Note: the PDK is modified. The flow below ran on IHP SG13G2 with a modified .lib file, in which the cells' delays, pin capacitances and power were randomly rescaled. The results are therefore not those of the original IHP SG13G2. The other PDK files (.lef, .gds, wire RC) are unchanged.

### src/rtl/ten_eth_pkg.sv
// Shared widths, FSM encoding and pending-entry payload for the 10G lookup arbiter.
package ten_eth_pkg;

  localparam int unsigned MAC_W     = 48;
  localparam int unsigned ID_W      = 4;
  localparam int unsigned OUTPORT_W = 4;
  localparam int unsigned CNT_W     = 16;
  localparam int unsigned TIMER_W   = 16;

  localparam logic [OUTPORT_W-1:0] MISS_PORT_DFLT = 4'hF;

  typedef enum logic [1:0] {
    ST_IDLE  = 2'd0,
    ST_ISSUE = 2'd1,
    ST_WAIT  = 2'd2
  } state_e;

  typedef struct packed {
    logic             vld;
    logic [MAC_W-1:0] mac;
    logic [ID_W-1:0]  id;
  } pend_t;

  // Saturating add of a small increment onto a statistics counter.
  function automatic logic [CNT_W-1:0] sat_add(input logic [CNT_W-1:0] a,
                                               input logic [3:0]       inc);
    logic [CNT_W:0] sum;
    sum = {1'b0, a} + (CNT_W+1)'(inc);
    return sum[CNT_W] ? {CNT_W{1'b1}} : sum[CNT_W-1:0];
  endfunction

endpackage

### src/rtl/ten_eth_lookup_arb_rr_arbiter.sv
// Round-robin arbiter: combinational one-hot grant starting at rr_ptr,
// pointer advances past the winner when the grant is taken.
module rr_arbiter #(
  parameter int unsigned N = 2
) (
  input  logic                 clk,
  input  logic                 rst,
  input  logic [N-1:0]         req,
  input  logic                 en,
  output logic [N-1:0]         gnt_c,
  output logic [$clog2(N)-1:0] gnt_idx_c,
  output logic                 any_c
);

  localparam int unsigned IDX_W = $clog2(N);

  logic [IDX_W-1:0] rr_ptr_q, rr_ptr_d;
  logic [IDX_W-1:0] cand;
  int unsigned      sum;

  always_comb begin
    gnt_c     = '0;
    gnt_idx_c = '0;
    any_c     = 1'b0;
    cand      = '0;
    sum       = 0;
    for (int unsigned i = 0; i < N; i++) begin
      sum = 32'(rr_ptr_q) + i;
      if (sum >= N) sum = sum - N;
      cand = IDX_W'(sum);
      if (!any_c && req[cand]) begin
        any_c         = 1'b1;
        gnt_idx_c     = cand;
        gnt_c[cand]   = 1'b1;
      end
    end
  end

  always_comb begin
    rr_ptr_d = rr_ptr_q;
    if (en && any_c) begin
      rr_ptr_d = (gnt_idx_c == IDX_W'(N-1)) ? '0 : gnt_idx_c + IDX_W'(1);
    end
  end

  always_ff @(posedge clk) begin
    if (rst) rr_ptr_q <= '0;
    else     rr_ptr_q <= rr_ptr_d;
  end

endmodule

### src/rtl/ten_eth_lookup_arb.sv
// Shares one outport-lookup engine between P_PORT_NUM RX ports: per-port
// pending slots, round-robin grant, one lookup in flight, timeout watchdog.
module ten_eth_lookup_arb
  import ten_eth_pkg::*;
#(
  parameter int unsigned          P_PORT_NUM  = 2,
  parameter int unsigned          P_TIMEOUT   = 255,
  parameter logic [OUTPORT_W-1:0] P_MISS_PORT = MISS_PORT_DFLT
) (
  input  logic                        i_clk,
  input  logic                        i_rst,
  input  logic [P_PORT_NUM-1:0]       i_check_valid,
  input  logic [MAC_W*P_PORT_NUM-1:0] i_check_mac,
  input  logic [ID_W*P_PORT_NUM-1:0]  i_check_id,
  output logic                        m_lookup_valid,
  output logic [MAC_W-1:0]            m_lookup_mac,
  output logic [ID_W-1:0]             m_lookup_id,
  input  logic                        s_lookup_ready,
  input  logic                        s_result_valid,
  input  logic [OUTPORT_W-1:0]        s_result_outport,
  input  logic                        s_result_seek_flag,
  output logic [P_PORT_NUM-1:0]       o_result_valid,
  output logic [OUTPORT_W-1:0]        o_outport,
  output logic [ID_W-1:0]             o_check_id,
  output logic                        o_seek_flag,
  output logic [CNT_W-1:0]            o_drop_cnt,
  output logic [CNT_W-1:0]            o_timeout_cnt
);

  localparam int unsigned IDX_W = $clog2(P_PORT_NUM);

  pend_t                 pend_q [P_PORT_NUM];
  pend_t                 pend_d [P_PORT_NUM];
  logic [P_PORT_NUM-1:0] pend_vld_c;
  logic [3:0]            drop_num_c;

  state_e                state_q, state_d;
  logic [IDX_W-1:0]      cur_idx_q, cur_idx_d;
  logic [TIMER_W-1:0]    timer_q, timer_d;

  logic                  m_lookup_valid_q, m_lookup_valid_d;
  logic [MAC_W-1:0]      m_lookup_mac_q, m_lookup_mac_d;
  logic [ID_W-1:0]       m_lookup_id_q, m_lookup_id_d;
  logic [P_PORT_NUM-1:0] o_result_valid_q, o_result_valid_d;
  logic [OUTPORT_W-1:0]  o_outport_q, o_outport_d;
  logic [ID_W-1:0]       o_check_id_q, o_check_id_d;
  logic                  o_seek_flag_q, o_seek_flag_d;
  logic [CNT_W-1:0]      drop_cnt_q, drop_cnt_d;
  logic [CNT_W-1:0]      timeout_cnt_q, timeout_cnt_d;

  logic [P_PORT_NUM-1:0] arb_gnt_c;
  logic [IDX_W-1:0]      arb_idx_c;
  logic                  arb_any_c;
  logic                  arb_en_c;

  rr_arbiter #(.N(P_PORT_NUM)) u_arb (
    .clk       (i_clk),
    .rst       (i_rst),
    .req       (pend_vld_c),
    .en        (arb_en_c),
    .gnt_c     (arb_gnt_c),
    .gnt_idx_c (arb_idx_c),
    .any_c     (arb_any_c)
  );

  // Pending slots: a new request beats a same-cycle grant clear; a request
  // hitting an occupied, ungranted slot is dropped and counted.
  always_comb begin
    drop_num_c = '0;
    pend_vld_c = '0;
    for (int p = 0; p < P_PORT_NUM; p++) begin
      pend_vld_c[p] = pend_q[p].vld;
      pend_d[p]     = pend_q[p];
      if (i_check_valid[p] && (!pend_q[p].vld || (arb_en_c && arb_gnt_c[p]))) begin
        pend_d[p] = '{vld: 1'b1,
                      mac: i_check_mac[p*MAC_W +: MAC_W],
                      id:  i_check_id[p*ID_W +: ID_W]};
      end else if (arb_en_c && arb_gnt_c[p]) begin
        pend_d[p].vld = 1'b0;
      end else if (i_check_valid[p]) begin
        drop_num_c = drop_num_c + 4'd1;
      end
    end
    drop_cnt_d = sat_add(drop_cnt_q, drop_num_c);
  end

  always_comb begin
    state_d          = state_q;
    cur_idx_d        = cur_idx_q;
    timer_d          = timer_q;
    m_lookup_valid_d = m_lookup_valid_q;
    m_lookup_mac_d   = m_lookup_mac_q;
    m_lookup_id_d    = m_lookup_id_q;
    o_result_valid_d = '0;
    o_outport_d      = o_outport_q;
    o_check_id_d     = o_check_id_q;
    o_seek_flag_d    = o_seek_flag_q;
    timeout_cnt_d    = timeout_cnt_q;
    arb_en_c         = 1'b0;

    case (state_q)
      ST_IDLE: begin
        if (arb_any_c) begin
          arb_en_c         = 1'b1;
          cur_idx_d        = arb_idx_c;
          m_lookup_valid_d = 1'b1;
          m_lookup_mac_d   = pend_q[arb_idx_c].mac;
          m_lookup_id_d    = pend_q[arb_idx_c].id;
          state_d          = ST_ISSUE;
        end
      end
      ST_ISSUE: begin
        if (s_lookup_ready) begin
          m_lookup_valid_d = 1'b0;
          timer_d          = '0;
          state_d          = ST_WAIT;
        end
      end
      ST_WAIT: begin
        timer_d = timer_q + TIMER_W'(1);
        // A result landing on the expiry cycle still counts as a real result.
        if (s_result_valid) begin
          o_result_valid_d = P_PORT_NUM'(1) << cur_idx_q;
          o_outport_d      = s_result_outport;
          o_seek_flag_d    = s_result_seek_flag;
          o_check_id_d     = m_lookup_id_q;
          state_d          = ST_IDLE;
        end else if (timer_q == TIMER_W'(P_TIMEOUT - 1)) begin
          o_result_valid_d = P_PORT_NUM'(1) << cur_idx_q;
          o_outport_d      = P_MISS_PORT;
          o_seek_flag_d    = 1'b0;
          o_check_id_d     = m_lookup_id_q;
          timeout_cnt_d    = sat_add(timeout_cnt_q, 4'd1);
          state_d          = ST_IDLE;
        end
      end
      default: state_d = ST_IDLE;
    endcase
  end

  always_ff @(posedge i_clk) begin
    if (i_rst) begin
      for (int p = 0; p < P_PORT_NUM; p++) pend_q[p] <= '0;
      state_q          <= ST_IDLE;
      cur_idx_q        <= '0;
      timer_q          <= '0;
      m_lookup_valid_q <= 1'b0;
      m_lookup_mac_q   <= '0;
      m_lookup_id_q    <= '0;
      o_result_valid_q <= '0;
      o_outport_q      <= '0;
      o_check_id_q     <= '0;
      o_seek_flag_q    <= 1'b0;
      drop_cnt_q       <= '0;
      timeout_cnt_q    <= '0;
    end else begin
      for (int p = 0; p < P_PORT_NUM; p++) pend_q[p] <= pend_d[p];
      state_q          <= state_d;
      cur_idx_q        <= cur_idx_d;
      timer_q          <= timer_d;
      m_lookup_valid_q <= m_lookup_valid_d;
      m_lookup_mac_q   <= m_lookup_mac_d;
      m_lookup_id_q    <= m_lookup_id_d;
      o_result_valid_q <= o_result_valid_d;
      o_outport_q      <= o_outport_d;
      o_check_id_q     <= o_check_id_d;
      o_seek_flag_q    <= o_seek_flag_d;
      drop_cnt_q       <= drop_cnt_d;
      timeout_cnt_q    <= timeout_cnt_d;
    end
  end

  assign m_lookup_valid = m_lookup_valid_q;
  assign m_lookup_mac   = m_lookup_mac_q;
  assign m_lookup_id    = m_lookup_id_q;
  assign o_result_valid = o_result_valid_q;
  assign o_outport      = o_outport_q;
  assign o_check_id     = o_check_id_q;
  assign o_seek_flag    = o_seek_flag_q;
  assign o_drop_cnt     = drop_cnt_q;
  assign o_timeout_cnt  = timeout_cnt_q;

endmodule

### config.mk
export PLATFORM = ihp-sg13g2
export DESIGN_NAME = ten_eth_lookup_arb
export DESIGN_NICKNAME = d
export VERILOG_FILES = /design/src/rtl/ten_eth_pkg.sv /design/src/rtl/ten_eth_lookup_arb_rr_arbiter.sv /design/src/rtl/ten_eth_lookup_arb.sv
export SDC_FILE = /design/constraint.sdc
export NUM_CORES = 1
export LEC_CHECK = 0
export BUFFER_PORTS_ARGS = -buffer_cell sg13g2_buf_2
export CAP_MARGIN = 20
export CORE_MARGIN = 20
export CORE_UTILIZATION = 38
export CTS_CLUSTER_DIAMETER = 200
export DETAILED_ROUTE_END_ITERATION = 12
export HOLD_SLACK_MARGIN = 0.12
export LIB_FILES = /design/modified/sg13g2_stdcell_typ_1p20V_25C.lib
export PLACE_DENSITY = 0.65
export SYNTH_ARGS = -nofsm -noshare
export SYNTH_HDL_FRONTEND = slang
export SYNTH_HIERARCHICAL = 1
export SYNTH_SLANG_ARGS = --single-unit
### constraint.sdc
create_clock -name i_clk -period 2.4 [get_ports i_clk]
set_input_delay 0 -clock i_clk [delete_from_list [all_inputs] [get_ports i_clk]]
set_output_delay 0 -clock i_clk [all_outputs]
set_load 0.03 [all_outputs]
### ihp-sg13g2_excerpts/config.mk
# Some lines of ihp-sg13g2/config.mk
# The design's config.mk overrides what is set with ?=.
export DONT_USE_CELLS += \
sg13g2_lgcp_1 \
sg13g2_sighold \
sg13g2_slgcp_1 \
sg13g2_dfrbp_2
export IO_PLACER_V ?= Metal2
export IO_PLACER_H ?= Metal3
export MIN_ROUTING_LAYER    ?= Metal2
export MAX_ROUTING_LAYER    ?= Metal5
### ihp-sg13g2_excerpts/tech.lef
# Some lines of ihp-sg13g2/lef/sg13g2_tech.lef
LAYER Metal1
  TYPE ROUTING ;
  DIRECTION HORIZONTAL ;
  PITCH 0.42 ;
  WIDTH 0.16 ;
END Metal1
LAYER Metal2
  TYPE ROUTING ;
  DIRECTION VERTICAL ;
  PITCH 0.48 ;
  WIDTH 0.20 ;
END Metal2
LAYER Metal3
  TYPE ROUTING ;
  DIRECTION HORIZONTAL ;
  PITCH 0.42 ;
  WIDTH 0.20 ;
END Metal3
LAYER Metal4
  TYPE ROUTING ;
  DIRECTION VERTICAL ;
  PITCH 0.48 ;
  WIDTH 0.20 ;
END Metal4
LAYER Metal5
  TYPE ROUTING ;
  DIRECTION HORIZONTAL ;
  PITCH 0.42 ;
  WIDTH 0.20 ;
END Metal5
# Some lines of ihp-sg13g2/lef/sg13g2_stdcell.lef
SITE CoreSite
  CLASS CORE ;
  SIZE 0.48 BY 3.78 ;
END CoreSite
### ihp-sg13g2_excerpts/setRC.tcl
# Some lines of ihp-sg13g2/setRC.tcl
# kohm/um and pF/um, for estimates until the routed wires are extracted.
set_layer_rc -layer Metal2 -resistance 2.53519E-03 -capacitance 1.69121E-04
set_layer_rc -layer Metal3 -resistance 1.54329E-03 -capacitance 1.82832E-04
set_layer_rc -layer Metal4 -resistance 6.31424E-04 -capacitance 1.66454E-04
set_layer_rc -layer Metal5 -resistance 6.84051E-04 -capacitance 8.57431E-05
set_wire_rc -signal -resistance 2.07259E-03 -capacitance 1.73072E-04
set_wire_rc -clock -resistance 2.48603E-03 -capacitance 1.44812E-04
### ihp-sg13g2_excerpts/modified/cells.lib
/* modified .lib (not the original values) */
/* An excerpt, not the whole library; the values are the modified ones that the flow read. It holds,
   for a selection of cell families, the type with the most instances after synthesis of the first
   run. It also covers part of the worst setup path after synthesis of the first run. Some of that
   path's arcs have their delay table, with only the index points near the path's slews and loads.
   Where several tables fit an arc's edges, the slowest sets its delay; tables that set no delay on
   this path are left out. The other tables are samples, cut to their first index points. Other
   cells, attributes and tables are omitted. */
/* /design/modified/sg13g2_stdcell_typ_1p20V_25C.lib (modified) */
library (sg13g2_stdcell_typ_1p20V_25C) {
  delay_model : table_lookup;
  capacitive_load_unit (1,pf);
  leakage_power_unit : "1pW";
  time_unit : "1ns";
  voltage_unit : "1V";
  nom_voltage : 1.2;
  power_lut_template (POWER_7x7ds1) {
    variable_1 : input_transition_time;
    variable_2 : total_output_net_capacitance;
  }
  lu_table_template (TIMING_DELAY_7x7ds1) {
    variable_1 : input_net_transition;
    variable_2 : total_output_net_capacitance;
  }
  power_lut_template (passive_POWER_7x1ds1) {
    variable_1 : input_transition_time;
  }
  cell (sg13g2_a21oi_1) {
    area : 9.072;
    cell_leakage_power : 101.885;
    pin (Y) {
      direction : "output";
      function : "!((A1*A2)+B1)";
    }
    pin (A1) {
      direction : "input";
      capacitance : 0.00325503;
      rise_capacitance : 0.00322479;
      fall_capacitance : 0.00328527;
    }
    pin (A2) {
      direction : "input";
      capacitance : 0.00329345;
      rise_capacitance : 0.00334349;
      fall_capacitance : 0.00324341;
    }
    pin (B1) {
      direction : "input";
      capacitance : 0.00310855;
      rise_capacitance : 0.0031847;
      fall_capacitance : 0.00303241;
    }
  }
  cell (sg13g2_a221oi_1) {
    area : 14.5152;
    pin (Y) {
      direction : "output";
      function : "!((A1*A2)+(B1*B2)+C1)";
      timing () {
        related_pin : "A2";
        timing_sense : negative_unate;
        timing_type : combinational;
        when : "(A1 * !B1 * !B2 * !C1)";
        cell_fall (TIMING_DELAY_7x7ds1) {
          index_1 ("0.0186, 0.0966");
          index_2 ("0.001, 0.0234");
          values ( \
            "0.0529945, 0.149102", \
            "0.0848577, 0.184955" \
          );
        }
      }
    }
    pin (A1) {
      direction : "input";
      capacitance : 0.00320387;
      rise_capacitance : 0.00317655;
      fall_capacitance : 0.0032312;
    }
    pin (A2) {
      direction : "input";
      capacitance : 0.00324267;
      rise_capacitance : 0.00329482;
      fall_capacitance : 0.00319053;
    }
    pin (B1) {
      direction : "input";
      capacitance : 0.00315849;
      rise_capacitance : 0.00314951;
      fall_capacitance : 0.00316748;
    }
    pin (B2) {
      direction : "input";
      capacitance : 0.00326224;
      rise_capacitance : 0.00333207;
      fall_capacitance : 0.00319242;
    }
    pin (C1) {
      direction : "input";
      capacitance : 0.00308437;
      rise_capacitance : 0.00316804;
      fall_capacitance : 0.0030007;
    }
  }
  cell (sg13g2_and2_1) {
    area : 9.072;
    cell_leakage_power : 229.809;
    pin (X) {
      direction : "output";
      function : "(A*B)";
      internal_power () {
        related_pin : "B";
        rise_power (POWER_7x7ds1) {
          index_1 ("0.0186, 0.0966");
          index_2 ("0.001, 0.0234");
          values ( \
            "0.00635702, 0.00668444", \
            "0.00615646, 0.00644956" \
          );
        }
      }
    }
    pin (A) {
      direction : "input";
      capacitance : 0.00315277;
      rise_capacitance : 0.00315502;
      fall_capacitance : 0.00315052;
    }
    pin (B) {
      direction : "input";
      capacitance : 0.00314479;
      rise_capacitance : 0.00321098;
      fall_capacitance : 0.0030786;
    }
  }
  cell (sg13g2_and4_1) {
    area : 14.5152;
    pin (X) {
      direction : "output";
      function : "(A*B*C*D)";
      timing () {
        related_pin : "D";
        timing_sense : positive_unate;
        timing_type : combinational;
        cell_rise (TIMING_DELAY_7x7ds1) {
          index_1 ("0.0966, 0.174, 0.3294");
          index_2 ("0.001, 0.0234, 0.039");
          values ( \
            "0.155886, 0.233289, 0.275511", \
            "0.174977, 0.253352, 0.295564", \
            "0.204328, 0.285224, 0.328177" \
          );
        }
      }
    }
    pin (A) {
      direction : "input";
      capacitance : 0.00293851;
      rise_capacitance : 0.00292194;
      fall_capacitance : 0.00295509;
    }
    pin (B) {
      direction : "input";
      capacitance : 0.00309478;
      rise_capacitance : 0.00313752;
      fall_capacitance : 0.00305202;
    }
    pin (C) {
      direction : "input";
      capacitance : 0.00308908;
      rise_capacitance : 0.00314336;
      fall_capacitance : 0.00303479;
    }
    pin (D) {
      direction : "input";
      capacitance : 0.00309895;
      rise_capacitance : 0.00316494;
      fall_capacitance : 0.00303294;
    }
  }
  cell (sg13g2_buf_1) {
    area : 7.2576;
    cell_leakage_power : 165.475;
    pin (X) {
      direction : "output";
      function : "A";
    }
    pin (A) {
      direction : "input";
      capacitance : 0.00237656;
      rise_capacitance : 0.00240737;
      fall_capacitance : 0.00234575;
    }
  }
  cell (sg13g2_buf_2) {
    area : 9.072;
    pin (X) {
      direction : "output";
      function : "A";
      timing () {
        related_pin : "A";
        timing_sense : positive_unate;
        timing_type : combinational;
        cell_rise (TIMING_DELAY_7x7ds1) {
          index_1 ("0.0186, 0.0966");
          index_2 ("0.001, 0.0468");
          values ( \
            "0.0504615, 0.113582", \
            "0.0841576, 0.148251" \
          );
        }
      }
    }
    pin (A) {
      direction : "input";
      capacitance : 0.00275022;
      rise_capacitance : 0.00279615;
      fall_capacitance : 0.0027043;
    }
  }
  cell (sg13g2_dfrbpq_1) {
    area : 48.9888;
    cell_leakage_power : 775.984;
    pin (Q) {
      direction : "output";
      function : "IQ";
      timing () {
        related_pin : "CLK";
        timing_sense : non_unate;
        timing_type : rising_edge;
        cell_rise (TIMING_DELAY_7x7ds1) {
          index_1 ("0.0186, 0.0966");
          index_2 ("0.001, 0.0234, 0.039");
          values ( \
            "0.117234, 0.166167, 0.198654", \
            "0.145412, 0.194776, 0.227351" \
          );
        }
      }
    }
    pin (CLK) {
      direction : "input";
      capacitance : 0.00390525;
      rise_capacitance : 0.00418678;
      fall_capacitance : 0.00357679;
      internal_power () {
        rise_power (passive_POWER_7x1ds1) {
          index_1 ("0.0186, 0.0966, 0.174");
          values ( \
            "0.00872697, 0.0084218, 0.00844265" \
          );
        }
      }
    }
    pin (D) {
      direction : "input";
      capacitance : 0.00200166;
      rise_capacitance : 0.00198744;
      fall_capacitance : 0.00201591;
    }
    pin (RESET_B) {
      direction : "input";
      capacitance : 0.00717219;
      rise_capacitance : 0.00718619;
      fall_capacitance : 0.00716052;
    }
    ff (IQ,IQN) {
      clear : "RESET_B'";
      clocked_on : "CLK";
      next_state : "D";
    }
  }
  cell (sg13g2_inv_1) {
    area : 5.4432;
    cell_leakage_power : 97.655;
    pin (Y) {
      direction : "output";
      function : "!(A)";
      timing () {
        related_pin : "A";
        timing_sense : negative_unate;
        timing_type : combinational;
        cell_rise (TIMING_DELAY_7x7ds1) {
          index_1 ("0.0186, 0.0966, 0.174");
          index_2 ("0.001, 0.0234, 0.039");
          values ( \
            "0.0166574, 0.0687665, 0.103791", \
            "0.0322651, 0.103177, 0.139597", \
            "0.040062, 0.130434, 0.171102" \
          );
        }
      }
    }
    pin (A) {
      direction : "input";
      capacitance : 0.00352696;
      rise_capacitance : 0.00359062;
      fall_capacitance : 0.00346332;
    }
  }
  cell (sg13g2_mux2_1) {
    area : 18.144;
    cell_leakage_power : 364.582;
    pin (X) {
      direction : "output";
      function : "(!S*A0)+(S*A1)";
      timing () {
        related_pin : "A0";
        timing_sense : positive_unate;
        timing_type : combinational;
        cell_rise (TIMING_DELAY_7x7ds1) {
          index_1 ("0.0186, 0.0966, 0.174");
          index_2 ("0.001, 0.0234, 0.039");
          values ( \
            "0.068431, 0.1296, 0.168049", \
            "0.0991918, 0.160649, 0.199182", \
            "0.120124, 0.182355, 0.221012" \
          );
        }
      }
      internal_power () {
        related_pin : "S";
        rise_power (POWER_7x7ds1) {
          index_1 ("0.0186, 0.0966, 0.174");
          index_2 ("0.001, 0.0234");
          values ( \
            "0.0100752, 0.0104977", \
            "0.00997383, 0.0103749", \
            "0.0099392, 0.0102617" \
          );
        }
      }
    }
    pin (A0) {
      direction : "input";
      capacitance : 0.00364252;
      rise_capacitance : 0.00369814;
      fall_capacitance : 0.00358688;
    }
    pin (A1) {
      direction : "input";
      capacitance : 0.00377884;
      rise_capacitance : 0.00383424;
      fall_capacitance : 0.00372344;
    }
    pin (S) {
      direction : "input";
      capacitance : 0.00661591;
      rise_capacitance : 0.00667653;
      fall_capacitance : 0.00655528;
    }
  }
  cell (sg13g2_nand2_1) {
    area : 7.2576;
    cell_leakage_power : 99.9321;
    pin (Y) {
      direction : "output";
      function : "!(A*B)";
    }
    pin (A) {
      direction : "input";
      capacitance : 0.00268391;
      rise_capacitance : 0.00272271;
      fall_capacitance : 0.00264512;
    }
    pin (B) {
      direction : "input";
      capacitance : 0.00276965;
      rise_capacitance : 0.00287931;
      fall_capacitance : 0.00265999;
    }
  }
  cell (sg13g2_nand3_1) {
    area : 9.072;
    pin (Y) {
      direction : "output";
      function : "!(A*B*C)";
      timing () {
        related_pin : "B";
        timing_sense : negative_unate;
        timing_type : combinational;
        cell_fall (TIMING_DELAY_7x7ds1) {
          index_1 ("0.0186, 0.0966, 0.174");
          index_2 ("0.001, 0.0234");
          values ( \
            "0.0511822, 0.181097", \
            "0.0761289, 0.214142", \
            "0.0925794, 0.244427" \
          );
        }
      }
    }
    pin (A) {
      direction : "input";
      capacitance : 0.00267819;
      rise_capacitance : 0.00271164;
      fall_capacitance : 0.00264473;
    }
    pin (B) {
      direction : "input";
      capacitance : 0.00279883;
      rise_capacitance : 0.00289687;
      fall_capacitance : 0.00270079;
    }
    pin (C) {
      direction : "input";
      capacitance : 0.00277063;
      rise_capacitance : 0.00288323;
      fall_capacitance : 0.00265802;
    }
  }
  cell (sg13g2_nor2_1) {
    area : 7.2576;
    cell_leakage_power : 75.4604;
    pin (Y) {
      direction : "output";
      function : "!(A+B)";
    }
    pin (A) {
      direction : "input";
      capacitance : 0.00383126;
      rise_capacitance : 0.00379535;
      fall_capacitance : 0.00386717;
    }
    pin (B) {
      direction : "input";
      capacitance : 0.00367802;
      rise_capacitance : 0.00377089;
      fall_capacitance : 0.00358513;
    }
  }
  cell (sg13g2_nor4_2) {
    area : 21.7728;
    pin (Y) {
      direction : "output";
      function : "!(A+B+C+D)";
      timing () {
        related_pin : "D";
        timing_sense : negative_unate;
        timing_type : combinational;
        cell_rise (TIMING_DELAY_7x7ds1) {
          index_1 ("0.0186, 0.0966, 0.174");
          index_2 ("0.001, 0.0468");
          values ( \
            "0.056662, 0.309322", \
            "0.0787489, 0.332633", \
            "0.0950131, 0.357481" \
          );
        }
      }
    }
    pin (A) {
      direction : "input";
      capacitance : 0.00725619;
      rise_capacitance : 0.00717236;
      fall_capacitance : 0.00734;
    }
    pin (B) {
      direction : "input";
      capacitance : 0.00720362;
      rise_capacitance : 0.00718176;
      fall_capacitance : 0.00722547;
    }
    pin (C) {
      direction : "input";
      capacitance : 0.0071468;
      rise_capacitance : 0.00718219;
      fall_capacitance : 0.0071114;
    }
    pin (D) {
      direction : "input";
      capacitance : 0.0069728;
      rise_capacitance : 0.00720554;
      fall_capacitance : 0.00674007;
    }
  }
  cell (sg13g2_o21ai_1) {
    area : 9.072;
    cell_leakage_power : 131.706;
    pin (Y) {
      direction : "output";
      function : "!((A1+A2)*B1)";
      timing () {
        related_pin : "A1";
        timing_sense : negative_unate;
        timing_type : combinational;
        cell_rise (TIMING_DELAY_7x7ds1) {
          index_1 ("0.0186, 0.0966, 0.174");
          index_2 ("0.001, 0.0234");
          values ( \
            "0.0414417, 0.138649", \
            "0.0591159, 0.15874", \
            "0.0706081, 0.175934" \
          );
        }
      }
    }
    pin (A1) {
      direction : "input";
      capacitance : 0.00364127;
      rise_capacitance : 0.00374131;
      fall_capacitance : 0.00354123;
    }
    pin (A2) {
      direction : "input";
      capacitance : 0.00360785;
      rise_capacitance : 0.00380974;
      fall_capacitance : 0.00340595;
    }
    pin (B1) {
      direction : "input";
      capacitance : 0.0034664;
      rise_capacitance : 0.00356359;
      fall_capacitance : 0.00336921;
    }
  }
  cell (sg13g2_or2_1) {
    area : 9.072;
    cell_leakage_power : 172.343;
    pin (X) {
      direction : "output";
      function : "(A+B)";
      timing () {
        related_pin : "A";
        timing_sense : positive_unate;
        timing_type : combinational;
        cell_rise (TIMING_DELAY_7x7ds1) {
          index_1 ("0.0186, 0.0966");
          index_2 ("0.001, 0.0234");
          values ( \
            "0.0332564, 0.0721812", \
            "0.0551829, 0.0944165" \
          );
        }
      }
    }
    pin (A) {
      direction : "input";
      capacitance : 0.00234531;
      rise_capacitance : 0.00233634;
      fall_capacitance : 0.00235428;
    }
    pin (B) {
      direction : "input";
      capacitance : 0.00218226;
      rise_capacitance : 0.00223151;
      fall_capacitance : 0.00213301;
    }
  }
  cell (sg13g2_tiehi) {
    area : 7.2576;
    cell_leakage_power : 55.1628;
    pin (L_HI) {
      direction : "output";
      function : "1";
    }
  }
  cell (sg13g2_xnor2_1) {
    area : 14.5152;
    cell_leakage_power : 358.371;
    pin (Y) {
      direction : "output";
      function : "!(A^B)";
      timing () {
        related_pin : "A";
        timing_sense : non_unate;
        timing_type : combinational;
        cell_rise (TIMING_DELAY_7x7ds1) {
          index_1 ("0.0186, 0.0966");
          index_2 ("0.001, 0.0234");
          values ( \
            "0.0407971, 0.139811", \
            "0.0614534, 0.163937" \
          );
        }
      }
    }
    pin (A) {
      direction : "input";
      capacitance : 0.00635262;
      rise_capacitance : 0.00639013;
      fall_capacitance : 0.00631512;
    }
    pin (B) {
      direction : "input";
      capacitance : 0.00574979;
      rise_capacitance : 0.00577386;
      fall_capacitance : 0.00572572;
    }
  }
}
(results with the modified .lib)
Use of the excerpt's cells after synthesis of the first run

Instances and area:

| library cell     | count | area (um2) |
|---|---|---|
| dfrbpq_1         | 222   | 10875.5 |
| and2_1           | 120   | 1088.6 |
| a21oi_1          | 106   | 961.6 |
| mux2_1           | 105   | 1905.1 |
| o21ai_1          | 86    | 780.2 |
| nand2_1          | 83    | 602.4 |
| nor2_1           | 74    | 537.1 |
| buf_1            | 72    | 522.5 |
| inv_1            | 35    | 190.5 |
| nand3_1          | 19    | 172.4 |
| a221oi_1         | 14    | 203.2 |
| buf_2            | 10    | 90.7 |
| or2_1            | 9     | 81.6 |
| and4_1           | 6     | 87.1 |
| nor4_2           | 5     | 108.9 |
| xnor2_1          | 3     | 43.5 |
| tiehi            | 2     | 14.5 |
| other types (16) | 150   | 1612.9 |
| all cells        | 1121  | 19878.5 |

Cell delays on the worst setup path before layout of the first run

OpenSTA, ideal clock, no wires.

Kind: register -> register
Launch clock arrival: 0.0000 ns

Arc by arc:

| library cell | pins     | edges        | slew at the input (ns) | load (pF) | cell delay (ns) | output arrival (ns) |
|---|---|---|---|---|---|---|
| dfrbpq_1     | CLK to Q | rise to rise | 0.0000                 | 0.0340    | 0.1815          | 0.1815 |
| buf_4        | A to X   | rise to rise | 0.1093                 | 0.0189    | 0.1191          | 0.3006 |
| and3_1       | A to X   | rise to rise | 0.0358                 | 0.0028    | 0.0958          | 0.3964 |
| buf_2        | A to X   | rise to rise | 0.0312                 | 0.0186    | 0.0802          | 0.4766 |
| nand3_1      | B to Y   | rise to fall | 0.0447                 | 0.0140    | 0.1363          | 0.6129 |
| nor4_2       | D to Y   | fall to rise | 0.1438                 | 0.0220    | 0.2072          | 0.8201 |
| and4_1       | D to X   | rise to rise | 0.2280                 | 0.0033    | 0.1933          | 1.0134 |
| a221oi_1     | A2 to Y  | rise to fall | 0.0394                 | 0.0020    | 0.0659          | 1.0793 |

Data arrival time: 1.0793 ns
Required time: 2.3009 ns
Setup slack: 1.2216 ns

(results with the modified .lib)
==> summary.txt, run 1 <==
Routing
  • Metal4 Routed Length: 505 µm
  • Post-route ant nets: 0
  • DR top layer: Metal4
  • Routed Metal3 length: 18800 µm
  • Wire per inst: 24.9 µm
  • Via Count: 8971
  • DRT Pass-1 Iters: 4
  • Via density: 5.24
  • Wl on Metal2: 23300 µm
  • Initial drt markers: 316
  • Routed WL: 42600 µm
  • Residual DRC count: 0

Yosys
  • Synthesis-stage register bit count: 222
  • Post-synthesis sequential area ratio: 0.547
  • Top_reg_cell synth: dfrbpq_1
  • Post-Syn Area per Cell: 17.7 µm²
  • Yosys warns: 4
  • Post-Syn Area: 19900 µm²
  • Syn Inst Count: 1121
  • Unique masters post-synth: 33

Cells and area
  • # diodes: 0
  • Synth-to-layout area growth: 34.4%
  • Share of cells above drive strength 1: 0.149
  • Total Nets Final: 1828
  • Post-route insts no fill: 1712

Clock network
  • Bufs on Longest Clock Path: 3
  • Total CTS buffers: 33
  • Post-CTS setup repair buffer count: 0
  • H-tree levels: 2
  • Worst-Skew Late Latency: 270 ps
  • CTS tree: built
  • CTS hold repair buffers: 120
  • CTS sink count: 222
  • Clock transition at path regs: 30 ps
  • Root buf cell: buf_8
  • Post-CTS Resized: 0

Run status
  • Outcome: finished clean

Floorplanning
  • # Taps: 0
  • Starting Density: 0.390
  • Site Rows: 59
  • Top-Level Pins: 211
  • Chip Width: 269 µm
  • Core ar.: 51000 µm²
  • Die footprint: 72200 µm²
  • Die height: 269 µm

Global route
  • Largest net degree at the start of global routing: 9
  • Grt ovf: 0
  • Vias in the first global route: 9578
  • GRT Util Overall: 0.0768
  • Initial antenna violation count: 0
  • Global-route wire length before repair: 66000 µm

Critical path
  • Worst r2r src: timer_q[4]
  • Worst R2R Path Depth: 6
  • R2r setup slk: 660 ps
  • Arr. time, crit path: 1920 ps
  • FF-to-FF End: o_outport[1]
  • Critical Path Fanout Max: 8
  • Crit Path Category: flip-flop to flip-flop
  • Setup crit start: timer_q[4]
  • Setup crit start kind: flip-flop
  • CP required: 2580 ps
  • CP Capture Type: flip-flop
  • CP Capture Point: o_outport[1]

Power and ir drop
  • Total Power: 0.00878 W
  • Max IR drop VDD: 7810 µV
  • Static Leak: 1770 nW
  • PwrDens: 329 nW/µm²

Place
  • Port bufs: 210
  • GP Congestion: 0.553
  • Placed cells: 1558
  • DP Wirelength: 32400 µm

Timing
  • Final setup skew: 5.30 ps
  • Tcrit/Tclk final: 0.723
  • Minimum clock period: 1740 ps
  • Final slew viol count: 0
  • RSZ-0062 raised after global routing: false
  • Headroom to the max-slew limit: 0.827
  • Pins over their fanout limit: 0
  • Setup TNS: 0 ps
  • Final Hold Fails: 0
  • Final hold slack: 207 ps
  • Worst slew pin tran: 435 ps
  • Peak Freq: 576 MHz
  • Setup Viol. Count Final: 0

Min path
  • Hold crit path type: flip-flop to flip-flop

Job
  • Max_cap viols: 0
[layer usage]
layer,vias up,GRT usage
Metal2,3952,0.191
Metal4,0,0.00172
Metal5,-,0
Metal1,4940,-
Metal3,79,0.122
[cell usage after synthesis, types with 12 or more instances]
cell / number / share of area
a21oi_1: 106 / 0.048
a221oi_1: 14 / 0.010
and2_1: 120 / 0.055
and3_1: 12 / 0.0077
buf_1: 72 / 0.026
dfrbpq_1: 222 / 0.55
inv_1: 35 / 0.0096
mux2_1: 105 / 0.096
nand2_1: 83 / 0.030
nand3_1: 19 / 0.0087
nand4_1: 16 / 0.0088
nor2_1: 74 / 0.027
nor2b_1: 57 / 0.026
nor3_1: 15 / 0.0068
o21ai_1: 86 / 0.039
[worst max-delay path, stage by stage (launching register included)]
cell	delay, ps
dfrbpq_1	160
nand4_1	390
or4_1	210
o21ai_1	170
nand2_2	160
a221oi_1	190
dlygate4sd3_1	370
[sequential cells by signal, indices dropped and copies added (netlist names), 2 cells and up]
register,count
m_lookup_mac,48
m_lookup_id,4
o_result_valid,2
pend_q,106
o_check_id,4
o_outport,4
o_drop_cnt,16
state_q,2
o_timeout_cnt,16
timer_q,16
[logic make-up after synthesis]
family / after synthesis / synth area share
XOR/XNOR: 4 / 0.00292
flip-flops: 222 / 0.547
AND/OR/NAND/NOR: 446 / 0.202
multiplexers: 105 / 0.0958
other: 2 / 0.000730
AO/OA/AOI/OAI: 217 / 0.105
buffers and inverters: 125 / 0.0472
[how the worst min path moves through the flow]
stage                              from           endpoint  slack, ps  cells after the start
detailed placement  s_result_outport[1]       o_outport[1]        170                      3
floorplan                         i_rst     u_arb/rr_ptr_q         40                      1
global route                      i_rst   m_lookup_mac[22]        210                      3
global placement    s_result_outport[2]       o_outport[2]        160                      3
CTS                               i_rst   m_lookup_mac[20]        200                      3
finish                        cur_idx_q  o_result_valid[0]        210                      1
[where the power goes]
group          internal, W  switching (W)  total (W)
Clock              0.00216        0.00123    0.00339
Sequential         0.00419      0.0000937    0.00428
Combinational     0.000527       0.000581    0.00111
Total              0.00687        0.00191    0.00878
[metrics by stage]
step,area (µm²),worst slack [ps],utilization
after global placement,23300,842,0.458
after floorplan,21500,1220,-
after global routing,26700,513,0.524
final,26700,665,0.524
after CTS,26700,686,0.524
after detailed placement,23300,787,0.458
[cell type report]
class                           instances  area [µm²]
Sequential cell                       222       10900
Tie cell                              222        1610
Inverter                               35         191
Clock buffer                           34        1410
Multi-Input combinational cell        772        8050
Timing Repair Buffer                  427        4570
Fill cell                            2840       24200
[cell usage in the layout (no fill, tap or decap), drive strengths merged]
cell / Yosys / final
nor2b: 57 / 57
dfrbpq: 222 / 222
nand2: 86 / 86
a21o: 8 / 8
nor2: 74 / 74
and2: 120 / 120
a221oi: 14 / 14
or3: 4 / 4
a21oi: 106 / 106
mux2: 105 / 105
xor2: 1 / 1
nand2b: 7 / 7
nor4: 9 / 9
xnor2: 3 / 3
or4: 2 / 2
nand3b: 9 / 9
and3: 12 / 12
dlygate4sd3: 0 / 120
a22oi: 3 / 3
o21ai: 86 / 86
inv: 35 / 35
or2: 9 / 9
nor3: 16 / 16
tiehi: 2 / 222
and4: 6 / 6
nand3: 19 / 19
nand4: 16 / 16
buf: 90 / 341
No activity file was read; power rests on OpenSTA's default activity.
==> inputs of run 2 (changes only) <==
- PLACE_DENSITY: 0.65 -> 0.67
- clock period: 2.4 -> 1.5 ns (I/O delays scaled with it)
(results with the modified .lib)
==> run 2 against run 1 <==
Effect of this change:
- non-clock buffer count increased by 15
- core utilization increased by 0.30 points
- first-iteration DRC count increased by 31%
- critical path type unchanged
- flip-flop and latch count unchanged
- largest cell class unchanged
- clock-buffer cell count unchanged
- clock power increased by 59%
- design area increased by 0.58%
- fmax increased by 28%
- die area unchanged
- sequential share of layout area decreased by 0.23 points
- routed wire length increased by 2.6%
- sequential power increased by 60%
- largest power group unchanged
==> summary.txt, run 2 (synthesis results as in run 1) <==
Clock network
  • Clock transition at path regs: 30 ps (about the same)
  • Bufs on Longest Clock Path: 3 (unchanged)
  • H-tree levels: 2 (unchanged)
  • CTS sink count: 222 (unchanged)
  • Worst-Skew Late Latency: 270 ps (about the same)
  • Root buf cell: buf_8
  • Total CTS buffers: 33 (unchanged)
  • Post-CTS setup repair buffer count: 0 (unchanged)
  • CTS tree: built

Timing
  • Setup TNS: 0 ps (unchanged)
  • Pins over their fanout limit: 0 (unchanged)
  • RSZ-0062 raised after global routing: false
  • Headroom to the max-slew limit: 0.881 (+0.0543)
  • Minimum clock period: 1360 ps (-376 ps)
  • Final setup skew: 8.07 ps (+2.77 ps)
  • Tcrit/Tclk final: 0.906 (+0.183)
  • Final slew viol count: 0 (unchanged)
  • Worst slew pin tran: 299 ps (-136 ps)
  • Peak Freq: 736 MHz (+28%)
  • Setup Viol. Count Final: 0 (unchanged)
  • Final Hold Fails: 0 (unchanged)

Critical path
  • Worst R2R Path Depth: 6 (unchanged)
  • Arr. time, crit path: 1540 ps (-380 ps)
  • CP Capture Type: flip-flop
  • Crit Path Category: flip-flop to flip-flop
  • FF-to-FF End: o_seek_flag
  • CP required: 1680 ps (-900 ps)
  • Setup crit start: state_q[1]
  • Critical Path Fanout Max: 8 (unchanged)
  • Setup crit start kind: flip-flop
  • R2r setup slk: 140 ps (-520 ps)
  • Worst r2r src: state_q[1]
  • CP Capture Point: o_seek_flag

Cells and area
  • Largest Register: pend_q
  • # diodes: 0 (unchanged)
  • Post-route insts no fill: 1727 (+0.88%)
  • Layout fillers: 2790 (-1.8%)
  • Commonest non-fill, non-tap cell in the layout: buf_2
  • Most frequent cells in the layout: buf_2 (228), dfrbpq_1 (222), tiehi (222)
  • Finished Cell Area: 26900 µm² (+0.58%)
  • Max reg flops: 106 (unchanged)
  • Synth-to-layout area growth: 35.1%
  • Register area: 10900 µm² (unchanged)
  • Area used by multi-input combinational logic: 8050 µm² (about the same)
  • Share of cells above drive strength 1: 0.162 (+0.0126)
  • Total Nets Final: 1843 (+0.82%)

Power and ir drop
  • Clock Power Share: 0.384 (-0.002)
  • Max IR drop VDD: 7630 µV (-2.3%)
  • Sw frac: 0.216 (-0.00119)
  • PwrDens: 524 nW/µm² (+59%)
  • Seq pwr share: 0.487 (about the same)
  • Comb pwr share: 0.129 (+0.003)
  • Sw Pwr: 0.00304 W (+59%)
  • Static Leak: 1780 nW (+0.32%)
  • Internal: 0.0110 W (+60%)

Place
  • DP Wirelength: 33200 µm (+2.4%)
  • Port bufs: 210 (unchanged)
  • Placed cells: 1578 (+1.3%)
  • Dpl cell area: 23600 µm² (+1.0%)
  • GP Congestion: 0.557 (+0.56%)

Routing
  • Post-route ant nets: 0 (unchanged)
  • Residual DRC count: 0 (unchanged)
  • Via Count: 9033 (+0.69%)
  • DRT Pass-1 Iters: 5 (+1)
  • Wire per inst: 25.3 µm (+1.7%)
  • Initial drt markers: 414 (+31%)
  • Routed WL: 43700 µm (+2.6%)
  • Via density: 5.23 (-0.18%)

Global route
  • GRT Util Overall: 0.0781 (+0.00129)
  • Grt ovf: 0 (unchanged)
  • Vias in the first global route: 9405 (-1.8%)
  • Global-route wire length before repair: 66900 µm (+1.3%)
  • Largest net degree at the start of global routing: 9 (unchanged)
  • Initial antenna violation count: 0 (unchanged)

Floorplanning
  • Core ar.: 51000 µm² (unchanged)
  • Chip Width: 269 µm (unchanged)
  • Die height: 269 µm (unchanged)
  • Site Rows: 59 (unchanged)
  • # Taps: 0 (unchanged)
  • Die footprint: 72200 µm² (unchanged)
  • Top-Level Pins: 211 (unchanged)
  • Starting Density: 0.390 (unchanged)

Min path
  • Hold crit path type: flip-flop to flip-flop

Run status
  • Outcome: finished clean

Job
  • Max_cap viols: 0 (unchanged)
-- run 2: cell types whose count changed in the layout (fill, tap and decap cells not counted), sizes merged --
cell         change
dlygate4sd3      -5
buf             +20
-- run 2: layout make-up --
cell class,count,area share
inverter,35,0.00709
tie,222,0.0600
clock buffer,34,0.0525
timing repair buffer,442,0.176
sequential,222,0.405
multi-input combinational,772,0.300
-- run 2: what timing repair did --
item / in CTS / in global routing
hold buffers: 115 / 0
setup endpoints to repair: 0 / 3
hold endpoints to repair: 140 / 0
resized for setup: 0 / 1
-- run 2: power by group through the flow --
stage	clock network [W]	logic, W	registers, W
4_1_cts	0.00550	0.00181	0.00686
2_1_floorplan	0	0.000907	0.00701
3_5_place_dp	0	0.00159	0.00691
5_1_grt	0.00571	0.00197	0.00688
3_3_place_gp	0	0.00157	0.00690
6_report	0.00540	0.00181	0.00685
-- run 2: worst max-delay path, stage by stage (launching register included) --
cell	delay [ps]
dfrbpq_1	190
nand2b_1	220
buf_2	170
nor2_1	180
nand2_1	90
dlygate4sd3_1	350
a21oi_1	70
-- run 2: through the flow --
stage / power [W] / hold slack (ps) / util / setup slack (ps)
floorplan: 0.00792 / 44.7 / - / 322
finish: 0.0141 / 198 / 0.527 / 141
global placement: 0.00847 / 161 / 0.463 / 169
global route: 0.0146 / 199 / 0.527 / 24.6
detailed placement: 0.00850 / 162 / 0.463 / 118
CTS: 0.0142 / 196 / 0.527 / 102
-- run 2: worst min path at each step --
stage	from	endpoint	slack, ps	cells after the start
after floorplan	i_rst	u_arb/rr_ptr_q	40	1
after global placement	s_result_outport[3]	o_outport[3]	160	3
after detailed placement	s_result_outport[1]	o_outport[1]	160	3
after CTS	cur_idx_q	o_result_valid[0]	200	1
after global routing	cur_idx_q	o_result_valid[0]	200	1
final	cur_idx_q	o_result_valid[0]	200	1
-- run 2: metal layers --
| layer | wire length, µm | track usage | share of wire |
|---|---|---|---|
| Metal5 | 0 | 0 | 0 |
| Metal4 | 674 | 0 | 0.015 |
| Metal3 | 18800 | 0.120 | 0.43 |
| Metal2 | 24200 | 0.201 | 0.55 |
